## src/rtl/bram_window_streamer_pkg.sv

```systemverilog
// Shared definitions for the 3x3 window streamer and the conv engine that consumes its windows.
package bram_window_streamer_pkg;

  localparam int unsigned WIN_K    = 3;
  localparam int unsigned WIN_TAPS = WIN_K * WIN_K;

  // Slot index of tap (r, c) inside a packed window; r=0 is the top row, c=0 the left column.
  function automatic int unsigned win_slot(input int unsigned r, input int unsigned c);
    return r * WIN_K + c;
  endfunction

endpackage

```

## src/rtl/bram_window_streamer_line_buffer.sv

```systemverilog
// One image row of pixels; the read at a column sees the old value while the same column is rewritten.
module bram_window_streamer_line_buffer #(
  parameter int unsigned DEPTH      = 16,
  parameter int unsigned DATA_WIDTH = 8,
  parameter int unsigned AW         = 4
) (
  input  logic                  clk,
  input  logic                  wr_en,
  input  logic [AW-1:0]         addr,
  input  logic [DATA_WIDTH-1:0] wr_data,
  output logic [DATA_WIDTH-1:0] rd_data_c
);

  logic [DATA_WIDTH-1:0] mem [DEPTH];

  assign rd_data_c = mem[addr];

  always_ff @(posedge clk) begin
    if (wr_en) mem[addr] <= wr_data;
  end

endmodule

```

## src/rtl/bram_window_streamer.sv

```systemverilog
// Reads an IMG_H x IMG_W image from BRAM in raster order and streams every valid 3x3 window
// to the convolution stage over a valid/ready handshake.
module bram_window_streamer
  import bram_window_streamer_pkg::*;
#(
  parameter int unsigned IMG_W      = 16,
  parameter int unsigned IMG_H      = 16,
  parameter int unsigned ADDR_WIDTH = 8,
  parameter int unsigned DATA_WIDTH = 8,
  parameter int unsigned BASE_ADDR  = 0
) (
  input  logic                           clk,
  input  logic                           reset,
  input  logic                           start,
  output logic                           busy,
  output logic                           done,
  output logic                           bram_rd_en,
  output logic [ADDR_WIDTH-1:0]          bram_addr,
  input  logic [DATA_WIDTH-1:0]          bram_rd_data,
  output logic                           win_valid,
  input  logic                           win_ready,
  output logic [WIN_TAPS*DATA_WIDTH-1:0] win_data,
  output logic [7:0]                     win_row,
  output logic [7:0]                     win_col
);

  localparam int unsigned LB_AW = (IMG_W > 1) ? $clog2(IMG_W) : 1;

  typedef enum logic [2:0] {
    S_IDLE,
    S_FETCH,
    S_LOAD,
    S_EMIT,
    S_DONE
  } state_t;

  state_t                  state, state_next;
  logic [7:0]              x, y, x_next, y_next;
  logic [ADDR_WIDTH-1:0]   addr_next;
  logic                    load, advance, last_pix;
  logic [DATA_WIDTH-1:0]   lb0_rd, lb1_rd;

  // lb0 holds row y-1, lb1 holds row y-2 at the current column.
  bram_window_streamer_line_buffer #(
    .DEPTH(IMG_W), .DATA_WIDTH(DATA_WIDTH), .AW(LB_AW)
  ) u_lb0 (
    .clk(clk), .wr_en(load), .addr(LB_AW'(x)), .wr_data(bram_rd_data), .rd_data_c(lb0_rd)
  );

  bram_window_streamer_line_buffer #(
    .DEPTH(IMG_W), .DATA_WIDTH(DATA_WIDTH), .AW(LB_AW)
  ) u_lb1 (
    .clk(clk), .wr_en(load), .addr(LB_AW'(x)), .wr_data(lb0_rd), .rd_data_c(lb1_rd)
  );

  // State, counters and registered outputs.
  always_ff @(posedge clk or posedge reset) begin
    if (reset) begin
      state      <= S_IDLE;
      x          <= '0;
      y          <= '0;
      bram_addr  <= '0;
      bram_rd_en <= 1'b0;
      busy       <= 1'b0;
      done       <= 1'b0;
      win_valid  <= 1'b0;
      win_row    <= '0;
      win_col    <= '0;
    end else begin
      state      <= state_next;
      x          <= x_next;
      y          <= y_next;
      bram_addr  <= addr_next;
      bram_rd_en <= (state_next == S_FETCH);
      busy       <= (state_next == S_FETCH) || (state_next == S_LOAD) || (state_next == S_EMIT);
      done       <= (state_next == S_DONE);
      win_valid  <= (state_next == S_EMIT);
      if (load && (state_next == S_EMIT)) begin
        win_row <= y - 8'd2;
        win_col <= x - 8'd2;
      end
    end
  end

  // Window shifts left on every pixel load; the new right column is {row y-2, row y-1, row y}.
  always_ff @(posedge clk or posedge reset) begin
    if (reset) begin
      win_data <= '0;
    end else if (load) begin
      for (int unsigned r = 0; r < WIN_K; r++) begin
        win_data[win_slot(r, 0)*DATA_WIDTH +: DATA_WIDTH] <= win_data[win_slot(r, 1)*DATA_WIDTH +: DATA_WIDTH];
        win_data[win_slot(r, 1)*DATA_WIDTH +: DATA_WIDTH] <= win_data[win_slot(r, 2)*DATA_WIDTH +: DATA_WIDTH];
      end
      win_data[win_slot(0, 2)*DATA_WIDTH +: DATA_WIDTH] <= lb1_rd;
      win_data[win_slot(1, 2)*DATA_WIDTH +: DATA_WIDTH] <= lb0_rd;
      win_data[win_slot(2, 2)*DATA_WIDTH +: DATA_WIDTH] <= bram_rd_data;
    end
  end

  // Next-state and counter advance; windows are only emitted once a full 3x3 neighbourhood exists.
  always_comb begin
    state_next = state;
    x_next     = x;
    y_next     = y;
    addr_next  = bram_addr;
    load       = 1'b0;
    advance    = 1'b0;
    last_pix   = (x == 8'(IMG_W - 1)) && (y == 8'(IMG_H - 1));

    case (state)
      S_IDLE: begin
        if (start) begin
          state_next = S_FETCH;
          x_next     = '0;
          y_next     = '0;
          addr_next  = ADDR_WIDTH'(BASE_ADDR);
        end
      end
      S_FETCH: state_next = S_LOAD;
      S_LOAD: begin
        load = 1'b1;
        if ((y >= 8'd2) && (x >= 8'd2)) state_next = S_EMIT;
        else                            advance    = 1'b1;
      end
      S_EMIT:  advance    = win_ready;
      S_DONE:  state_next = S_IDLE;
      default: state_next = S_IDLE;
    endcase

    if (advance) begin
      if (last_pix) begin
        state_next = S_DONE;
      end else begin
        state_next = S_FETCH;
        addr_next  = bram_addr + ADDR_WIDTH'(1);
        if (x == 8'(IMG_W - 1)) begin
          x_next = '0;
          y_next = y + 8'd1;
        end else begin
          x_next = x + 8'd1;
        end
      end
    end
  end

endmodule
```

## config.mk

```make
export PLATFORM = asap7
export DESIGN_NAME = bram_window_streamer
export DESIGN_NICKNAME = d
export VERILOG_FILES = /design/src/rtl/bram_window_streamer_pkg.sv /design/src/rtl/bram_window_streamer_line_buffer.sv /design/src/rtl/bram_window_streamer.sv
export SDC_FILE = /design/constraint.sdc
export NUM_CORES = 1
export LEC_CHECK = 0
export BUFFER_PORTS_ARGS = -buffer_cell BUFx2_ASAP7_75t_R
export CORE_MARGIN = 1
export CORE_UTILIZATION = 50
export CORNER = BC
export CTS_CLUSTER_SIZE = 40
export DETAILED_ROUTE_END_ITERATION = 7
export HOLD_SLACK_MARGIN = 8.0
export PLACE_DENSITY = 0.7
export REMOVE_ABC_BUFFERS = 1
export SYNTH_ARGS = -nofsm -noshare
export SYNTH_HDL_FRONTEND = slang
export SYNTH_HIERARCHICAL = 1
export SYNTH_MINIMUM_KEEP_SIZE = 0
export SYNTH_SLANG_ARGS = --single-unit
```

## constraint.sdc

```tcl
# times in ps, capacitances in fF
create_clock -name clk -period 330 [get_ports clk]
set_clock_uncertainty 20 [all_clocks]
set_input_delay 33 -clock clk [delete_from_list [all_inputs] [get_ports clk]]
set_output_delay 33 -clock clk [all_outputs]
set_load 2 [all_outputs]
```

==> impl_metrics.tcl, run 1 <==
set metrics [dict create \
    h-tree-depth 1 \
    finalNonFillerCells 2322 \
    clkTransAtPathRegs_ps 14 \
    area_growth_pct 5.97 \
    yosysTopAreaCell "DFFHQNx1" \
    clock_latency_ps 70 \
    first_pass_iters 4 \
    final_hold_viol_count 0 \
    hp-class "in -> reg" \
    die_w_microns 25.0 \
    synth_ff_type "DFFHQNx1" \
    synth.distinct_cells 44 \
    port_buffers 111 \
    post-route-util 0.539 \
    p_per_area_nw_per_um2 28400 \
    min_period_over_period 0.931 \
    grt_pass1_vias 15100 \
    cts.sinks 374 \
    clockBufferDepth 3 \
    multiInputGateArea_sq_um 116 \
    dp_hpwl_mm 3.35 \
    syn_avg_cell_area_sq_um 0.134 \
    async_reset_ff_frac 0.316 \
    drt_wl_total_mm 5.07 \
    internal_power_uw 5110 \
    clkPwrFrac 0.153 \
    die_h_microns 25.0 \
    clockRootBuffer "BUFx8" \
    setup_viol 0 \
    period_minus_slack_ps 307 \
    ys_warn_count 34 \
    overflow 0 \
    place_inst 2245 \
    syn_inst 1972 \
    yosysSeqAreaShare 0.451 \
    fmax_ghz 3.25 \
    ir_worst_vdd_mv 8.58 \
    critPathCaptureType "register" \
    seqCellArea_sq_um 119 \
    worstPathArrival_ps 341 \
    p_seq_frac 0.385 \
    combPwrFrac 0.462 \
    rsz0062_at_grt "no" \
    swShare 0.358 \
    cp.required_ps 363 \
    grt_use_total 0.0962 \
    hold_slack_ps 14.0 \
    drt_iter0_markers 428 \
    p_leak_uw 0.170 \
    nFillCells 2631 \
    setup-tns-final_ps 0 \
    coreArea_sq_um 521 \
    numCtsBuffers 21 \
    synth.top_cells.by_area "DFFHQNx1 28%, DFFASRHQNx1 17%, NAND2x1 13%" \
    cp-start-kind "register" \
    antenna_cells 0 \
    grt_start_max_net_pins 79 \
    yosysTopAreaCellShare 0.282 \
    p_switching_uw 2850 \
    postCtsSetupBuffers 0 \
    synth-seq-cells 374 \
    syn-cell-area_sq_um 265 \
    status "completed" \
    slew_violations 0 \
    grt_pass1_wl_mm 7.93 \
    path_class "reg -> reg" \
    place_congestion 0.562 \
    vias 17100 \
    detail_route.wl_per_cell_microns 2.18 \
    ant_nets 0 \
    io_pins 112 \
    drive_above_1_share 0.349 \
    routed_via_density 7.37 \
    start_util 0.508 \
    slew_headroom 0.310 \
    most-common-layout-cells "382 x NAND2x1, 275 x OA21x2, 256 x DFFHQNx1" \
    layout_commonest_cell "NAND2x1" \
    fp-row-count 84 \
    nNetsFinal 2152 \
    tightest_slew_ps 221 \
    cts_tree "built" \
    max-cap-violations 0 \
    drc 0 \
    design.die.area_sq_um 625 \
    worst-path-max-fanout 16 \
]
-- kinds of logic (layout without fill, tap and decap cells) --
group                     after synthesis  after routing  synth area share
AOI/OAI and AO/OA                     540            540             0.217
and+or+nand+nor                       633            633             0.216
xor gates and xnor gates               11             11           0.00667
buffers and inverters                 413            478             0.109
DFF                                   374            374             0.451
other                                   1            118          0.000165
-- worst max-delay path: stages (launching register included) --
cell,delay (ps)
DFFASRHQNx1,49
INVx1,54
AND3x4,40
AOI221x1,45
NOR2x1,50
AO221x1,30
-- layer usage --
layer | GRT usage | wire, microns
M2 | 0.244 | 2130
M3 | 0.194 | 2460
M7 | 0 | 0
M5 | 0.0127 | 91
M6 | 0 | 0
M4 | 0.0184 | 393
-- synthesized netlist by cell type (2+ instances only) --
master / n
AND2x2: 17
AND4x1: 5
NAND2x2: 2
AOI21x1: 3
BUFx12f: 10
OR3x1: 24
AND5x1: 3
OA211x2: 131
AOI211x1: 2
BUFx6f: 42
INVx2: 2
BUFx3: 37
AO221x1: 6
NOR2x1: 77
AND3x2: 18
OR2x2: 27
OA21x2: 275
AO22x1: 3
OR5x1: 13
OA33x2: 16
AO21x1: 79
AND3x1: 30
BUFx4f: 10
NOR3x1: 2
DFFASRHQNx1: 118
NAND2x1: 382
XNOR2x2: 10
AO32x1: 3
DFFHQNx1: 256
OR4x1: 30
OAI21x1: 2
INVx1: 249
INVx3: 2
AO21x2: 16
BUFx2: 61
-- flip-flops by register name (all words and copies together) (netlist names) --
signal	flops
win_data	72
state	2
u_lb0/mem	128
busy	1
done	1
u_lb1/mem	128
y	8
bram_rd_en	1
win_col	8
x	8
win_valid	1
win_row	8
bram_addr	8
-- timing repair --
action,CTS,global route
endpoints found under the setup margin,0,19
gates resized for setup,0,3
hold buffers,40,0
endpoints found under the hold margin,206,0
-- layout make-up --
| type | instances | area share |
|---|---|---|
| tie cells | 118 | 0.0184 |
| multi-input cells | 1184 | 0.415 |
| clock inverters | 8 | 0.00364 |
| repair buffers | 188 | 0.0533 |
| inverters | 253 | 0.0402 |
| clock buffers | 29 | 0.0260 |
| flip-flops and latches | 374 | 0.426 |
| well taps | 168 | 0.0175 |
-- through the flow --
step	instance area (sq um)	power [uW]	worst slack, ps
finish	280	7960	22.7
global route	280	8210	11.4
CTS	280	7970	12.4
detailed placement	269	6750	12.4
global placement	269	6730	20.3
floorplan	252	6290	-583
-- power by group through the flow --
stage	Combinational [uW]	Clock [uW]	Sequential (uW)
finish	3680	1220	3070
global route	3840	1280	3100
CTS	3670	1230	3070
detailed placement	3630	0	3120
global placement	3610	0	3120
floorplan	3140	0	3150
-- final timing paths --
path	startpoint	endpoint	slack, ps	cells after the start
min in group asynchronous	reset	win_data[49]	24	7
min reg2reg	win_data[59]	win_data[51]	24	2
max	x[3]	bram_addr[1]	23	5
max reg2reg	x[3]	bram_addr[1]	23	5
max in group asynchronous	reset	win_data[71]	188	8
min	win_ready	x[7]	14	6
Note: power is estimated with default switching activity, not from simulation.
==> inputs of run 2 (changes only) <==
- CELL_PAD_IN_SITES_DETAIL_PLACEMENT: default -> 1
- CELL_PAD_IN_SITES_GLOBAL_PLACEMENT: default -> 1
- CORE_MARGIN: 1 -> 1.2
- CORE_UTILIZATION: 50 -> 45
- PLACE_DENSITY: 0.7 -> 0.77
==> run 2 against run 1 <==
Critical path type unchanged. Critical path depth up 4. Sequential share of layout area is 0.22 points lower. Die area up 14%. Cell count is 0.69% higher. First-iteration DRC count rose by 6.5%. Routed wire length increased by 8.7%. Power is essentially flat. Maximum frequency fell by 7.9%. The flow now finishes with violations (setup timing). Setup slack worse by 26 ps. Combinational power hardly changed. Via count grew 0.27%.
==> impl_metrics.tcl, run 2 (synthesis results as in run 1) <==
set metrics [dict create \
    overflow 0 \
    min_period_over_period 1.01 \
    design.die.area_sq_um 710 \
    cp.depth 9 \
    setup_viol 1 \
    grt_pass1_wl_mm 8.57 \
    seqCellArea_sq_um 119 \
    clock_latency_ps 71 \
    io_pins 112 \
    dpl_worst_slack_ps 38.9 \
    nFillCells 3743 \
    drt_iter0_markers 456 \
    clockBufferDepth 3 \
    fp-row-count 89 \
    slew_violations 0 \
    cp-start-kind "register" \
    first_pass_iters 5 \
    dr_wl_m3_mm 2.76 \
    clockRootBuffer "BUFx8" \
    nNetsFinal 2160 \
    clkTransAtPathRegs_ps 16 \
    period_minus_slack_ps 334 \
    dp_hpwl_mm 3.69 \
    post-route-util 0.485 \
    ir_worst_vdd_mv 9.30 \
    biggestRegsByFlops "u_lb0/mem x128, u_lb1/mem x128, win_data x72" \
    tightest_slew_ps 226 \
    cpLargestDelayFamily "buffers and inverters" \
    place_congestion 0.570 \
    path_class "reg -> reg" \
    place_inst 2264 \
    antenna_cells 0 \
    cp.required_ps 364 \
    reg2regPathDepth 9 \
    critPathCaptureType "register" \
    grt_use_total 0.0916 \
    area_growth_pct 6.54 \
    r2r-end "win_data[21]" \
    status "finished, violations left" \
    m4_length_microns 309 \
    total_power_uw 7960 \
    worst-path-max-fanout 99 \
    drt_wl_total_mm 5.52 \
    worstPathArrival_ps 368 \
    drive_above_1_share 0.350 \
    numCtsBuffers 21 \
    cts_tree "built" \
    wl_m2_mm 2.31 \
    coreArea_sq_um 581 \
    h-tree-depth 1 \
    hp-class "in -> async" \
    vias 17200 \
    multiInputGateArea_sq_um 117 \
    layout_commonest_cell "NAND2x1" \
    die_h_microns 26.6 \
    ant_nets 0 \
    start_util 0.455 \
    port_buffers 111 \
    routed_via_density 7.34 \
    p_leak_uw 0.172 \
    finalNonFillerCells 2338 \
    most-common-layout-cells "382 x NAND2x1, 275 x OA21x2, 256 x DFFHQNx1" \
    grt_start_max_net_pins 100 \
    fmax_ghz 3.00 \
    path_cells "INVx3 -> BUFx24 -> BUFx6f -> NAND2x1 -> OA211x2 -> OR4x1 -> AND3x2 -> OR2x2 -> OA21x2" \
    r2r_slack_ps -4 \
    final_hold_viol_count 0 \
    p_per_area_nw_per_um2 28300 \
    fin_ws_ps -3.66 \
    cp.buffers_inverters 3 \
    max-cap-violations 0 \
    rsz0062_at_grt "no" \
    detail_route.wl_per_cell_microns 2.36 \
    postCtsSetupBuffers 0 \
    grt_pass1_vias 16300 \
    violations "setup timing" \
    slew_headroom 0.295 \
    r2r-start "x[1]" \
    hold_slack_ps 11.7 \
    worst_path_max_delay_cell "DFFASRHQNx1" \
    critical-path-max-stage-delay_ps 49 \
    die_w_microns 26.6 \
    cts.sinks 374 \
    drc 0 \
]
-- run 2: cell count changes in the layout (fill, tap and decap cells not counted), moves of 2 or more --
cell,previous run,this run
AND3x2,18,15
AND3x4,1,4
BUFx2,154,152
BUFx3,25,34
BUFx4f,3,1
INVx2,5,3
INVx3,7,9
OR5x1,11,13
OR5x2,2,0
-- run 2: how the worst max path moves through the flow --
stage          start              end  slack, ps
2_1_floorplan   x[1]  u_lb0/mem[2][0]       -583
5_1_grt         x[1]     win_data[45]          2
3_3_place_gp    x[1]     win_data[42]         39
3_5_place_dp    x[1]     win_data[42]         39
6_report        x[1]     win_data[21]         -4
4_1_cts         x[1]     win_data[42]         28
-- run 2: what timing repair did --
item / 4_1_cts / 5_1_grt
resized for setup: 0 / 3
hold buffers: 39 / 0
endpoints found under the setup margin: 0 / 3
hold endpoints to repair: 196 / 0
-- run 2: worst register-to-register path, stage delays in order (launching register included) --
cell	delay, ps
DFFASRHQNx1	49
INVx3	12
BUFx24	24
BUFx6f	93
NAND2x1	32
OA211x2	21
OR4x1	16
AND3x2	21
OR2x2	14
OA21x2	15
-- run 2: metal layers --
| metal | part of all wire | track usage | up-vias |
|---|---|---|---|
| M3 | 0.50 | 0.197 | 655 |
| M7 | 0 | 0 | - |
| M4 | 0.056 | 0.0136 | 103 |
| M2 | 0.42 | 0.218 | 9705 |
| M1 | - | - | 6689 |
| M5 | 0.023 | 0.0145 | 0 |
| M6 | 0 | 0 | 0 |
-- run 2: power breakdown --
part           switching [uW]  total [uW]  internal [uW]
registers                 403        3070           2670
clock network             613        1230            618
logic                    1830        3660           1820
total                    2850        7960           5110
-- run 2: metrics by stage --
step           area (sq um)  setup TNS, ps
5_1_grt                 282              0
6_report                282          -3.66
2_1_floorplan           252        -165331
4_1_cts                 282              0
3_3_place_gp            270              0
3_5_place_dp            270              0
-- run 2: area by class of cell --
| type | count | area share |
|---|---|---|
| clock buffer | 27 | 0.0253 |
| clock inverter | 8 | 0.00388 |
| inverter | 253 | 0.0399 |
| multi-input combinational | 1184 | 0.414 |
| sequential | 374 | 0.424 |
| tap | 178 | 0.0184 |
| tie | 118 | 0.0183 |
| timing repair buffer | 196 | 0.0566 |
==> inputs of run 3 (changes only) <==
- CORE_MARGIN: 1.2 -> default
==> run 3 against run 2 <==
The flow now finishes without violations. Non-clock buffer count up 12. Routed wire length decreased by 0.31%. Critical path depth shrank 1. Global-route usage increased by 0.28 points. Critical path type unchanged. Highest routed layer unchanged.
==> impl_metrics.tcl, run 3 (synthesis results as in run 1) <==
set metrics [dict create \
    status "completed" \
    slew_violations 0 \
    wl_m2_mm 2.33 \
    grt_pass1_vias 16300 \
    final_hold_viol_count 0 \
    drive_above_1_share 0.354 \
    p_seq_frac 0.385 \
    worst-path-max-fanout 32 \
    numCtsBuffers 21 \
    m4_length_microns 320 \
    cts_tree "built" \
    fp-row-count 89 \
    coreArea_sq_um 581 \
    fmax_ghz 3.28 \
    start_util 0.455 \
    overflow 0 \
    p_per_area_nw_per_um2 28200 \
    cp-start-kind "register" \
    area_growth_pct 6.83 \
    place_congestion 0.567 \
    drt_iter0_markers 430 \
    nNetsFinal 2172 \
    worstPathArrival_ps 336 \
    path_class "reg -> reg" \
    r2r-start "x[1]" \
    drc 0 \
    fin_ws_ps 25.0 \
    cts.sinks 374 \
    cp.required_ps 361 \
    hold_slack_ps 9.00 \
    grt_use_total 0.0943 \
    grt_pass1_wl_mm 8.68 \
    first_pass_iters 4 \
    clkTransAtPathRegs_ps 23 \
    internal_power_uw 5130 \
    tightest_slew_ps 214 \
    antenna_cells 0 \
    final_area_sq_um 283 \
    dr_wl_m3_mm 2.76 \
    clockBufferDepth 3 \
    cp-startpoint "x[1]" \
    design.die.area_sq_um 689 \
    min_period_over_period 0.924 \
    dpl_cell_area_sq_um 271 \
    combPwrFrac 0.455 \
    critPathCaptureType "register" \
    port_buffers 111 \
    die_h_microns 26.2 \
    p_switching_uw 2840 \
    dpl_worst_slack_ps 37.8 \
    ir_worst_vdd_mv 8.01 \
    swShare 0.357 \
    setup_viol 0 \
    io_pins 112 \
    biggestRegsByFlops "u_lb0/mem x128, u_lb1/mem x128, win_data x72" \
    ant_nets 0 \
    p_leak_uw 0.173 \
    max-cap-violations 0 \
    drt_wl_total_mm 5.50 \
    routed_via_density 7.34 \
    total_power_uw 7980 \
    vias 17300 \
    dp_hpwl_mm 3.75 \
    clock_latency_ps 73 \
    hp-class "in -> reg" \
    layout_commonest_cell "NAND2x1" \
    die_w_microns 26.2 \
    post-route-util 0.486 \
    rsz0062_at_grt "no" \
    detail_route.wl_per_cell_microns 2.34 \
    slew_headroom 0.332 \
    clkPwrFrac 0.160 \
    h-tree-depth 1 \
    clockRootBuffer "BUFx8" \
    min_from "bram_rd_data[7]" \
    grt_start_max_net_pins 80 \
    period_minus_slack_ps 305 \
    postCtsSetupBuffers 0 \
    most-common-layout-cells "382 x NAND2x1, 275 x OA21x2, 256 x DFFHQNx1" \
]
-- run 3: changes by cell type in the layout (fill, tap and decap cells not counted), sizes merged --
| cell | before | now |
|---|---|---|
| INV | 259 | 262 |
| BUF | 223 | 236 |
| CKINVDC | 2 | 0 |
-- run 3: path summary, 6_finish.rpt --
| check | to | slack, ps | cells after the start |
|---|---|---|---|
| max | win_data[41] | 25 | 8 |
| min | u_lb0/mem[9][7] | 9 | 5 |
| max reg2reg | win_data[41] | 25 | 8 |
| min reg2reg | win_data[27] | 22 | 2 |
| max in group asynchronous | win_data[38] | 223 | 7 |
| min in group asynchronous | win_data[17] | 21 | 7 |
-- run 3: critical path, stage by stage (launching register included) --
cell         delay (ps)
DFFASRHQNx1          49
INVx3                25
BUFx6f               35
NAND2x1              12
OA211x2              22
OA33x2               20
AND3x2               39
OR2x2                24
OA21x2               15
-- run 3: layer usage --
metal  GRT usage  part of all wire
M7             0                 0
M6             0                 0
M5        0.0132             0.017
M4        0.0123             0.058
M3         0.199              0.50
M2         0.233              0.42
-- run 3: per-stage QoR --
| stage | std cells | TNS, ps |
|---|---|---|
| after CTS | 2352 | 0 |
| after floorplan | 1929 | -165331 |
| after global placement | 2276 | 0 |
| final | 2352 | 0 |
| after global routing | 2352 | 0 |
| after detailed placement | 2276 | 0 |
-- run 3: layout make-up --
type | instances | area, sq um
Fill cell | 3791 | 299
Sequential cell | 374 | 119
Multi-Input combinational cell | 1184 | 116
Timing Repair Buffer | 208 | 16.9
Inverter | 253 | 11.3
Clock buffer | 28 | 7.58
Tap cell | 178 | 5.19
Tie cell | 118 | 5.16
Clock inverter | 9 | 0.744
-- run 3: power groups by stage --
stage	Combinational [uW]	Clock, uW	Sequential [uW]
floorplan	3140	0	3150
global placement	3570	0	3120
detailed placement	3600	0	3130
CTS	3640	1290	3070
global route	3810	1340	3100
finish	3630	1280	3070
-- run 3: timing repair --
| item | 4_1_cts | 5_1_grt |
|---|---|---|
| hold endpoints to repair | 256 | 0 |
| resized for setup | 0 | 0 |
| hold buffers | 39 | 0 |
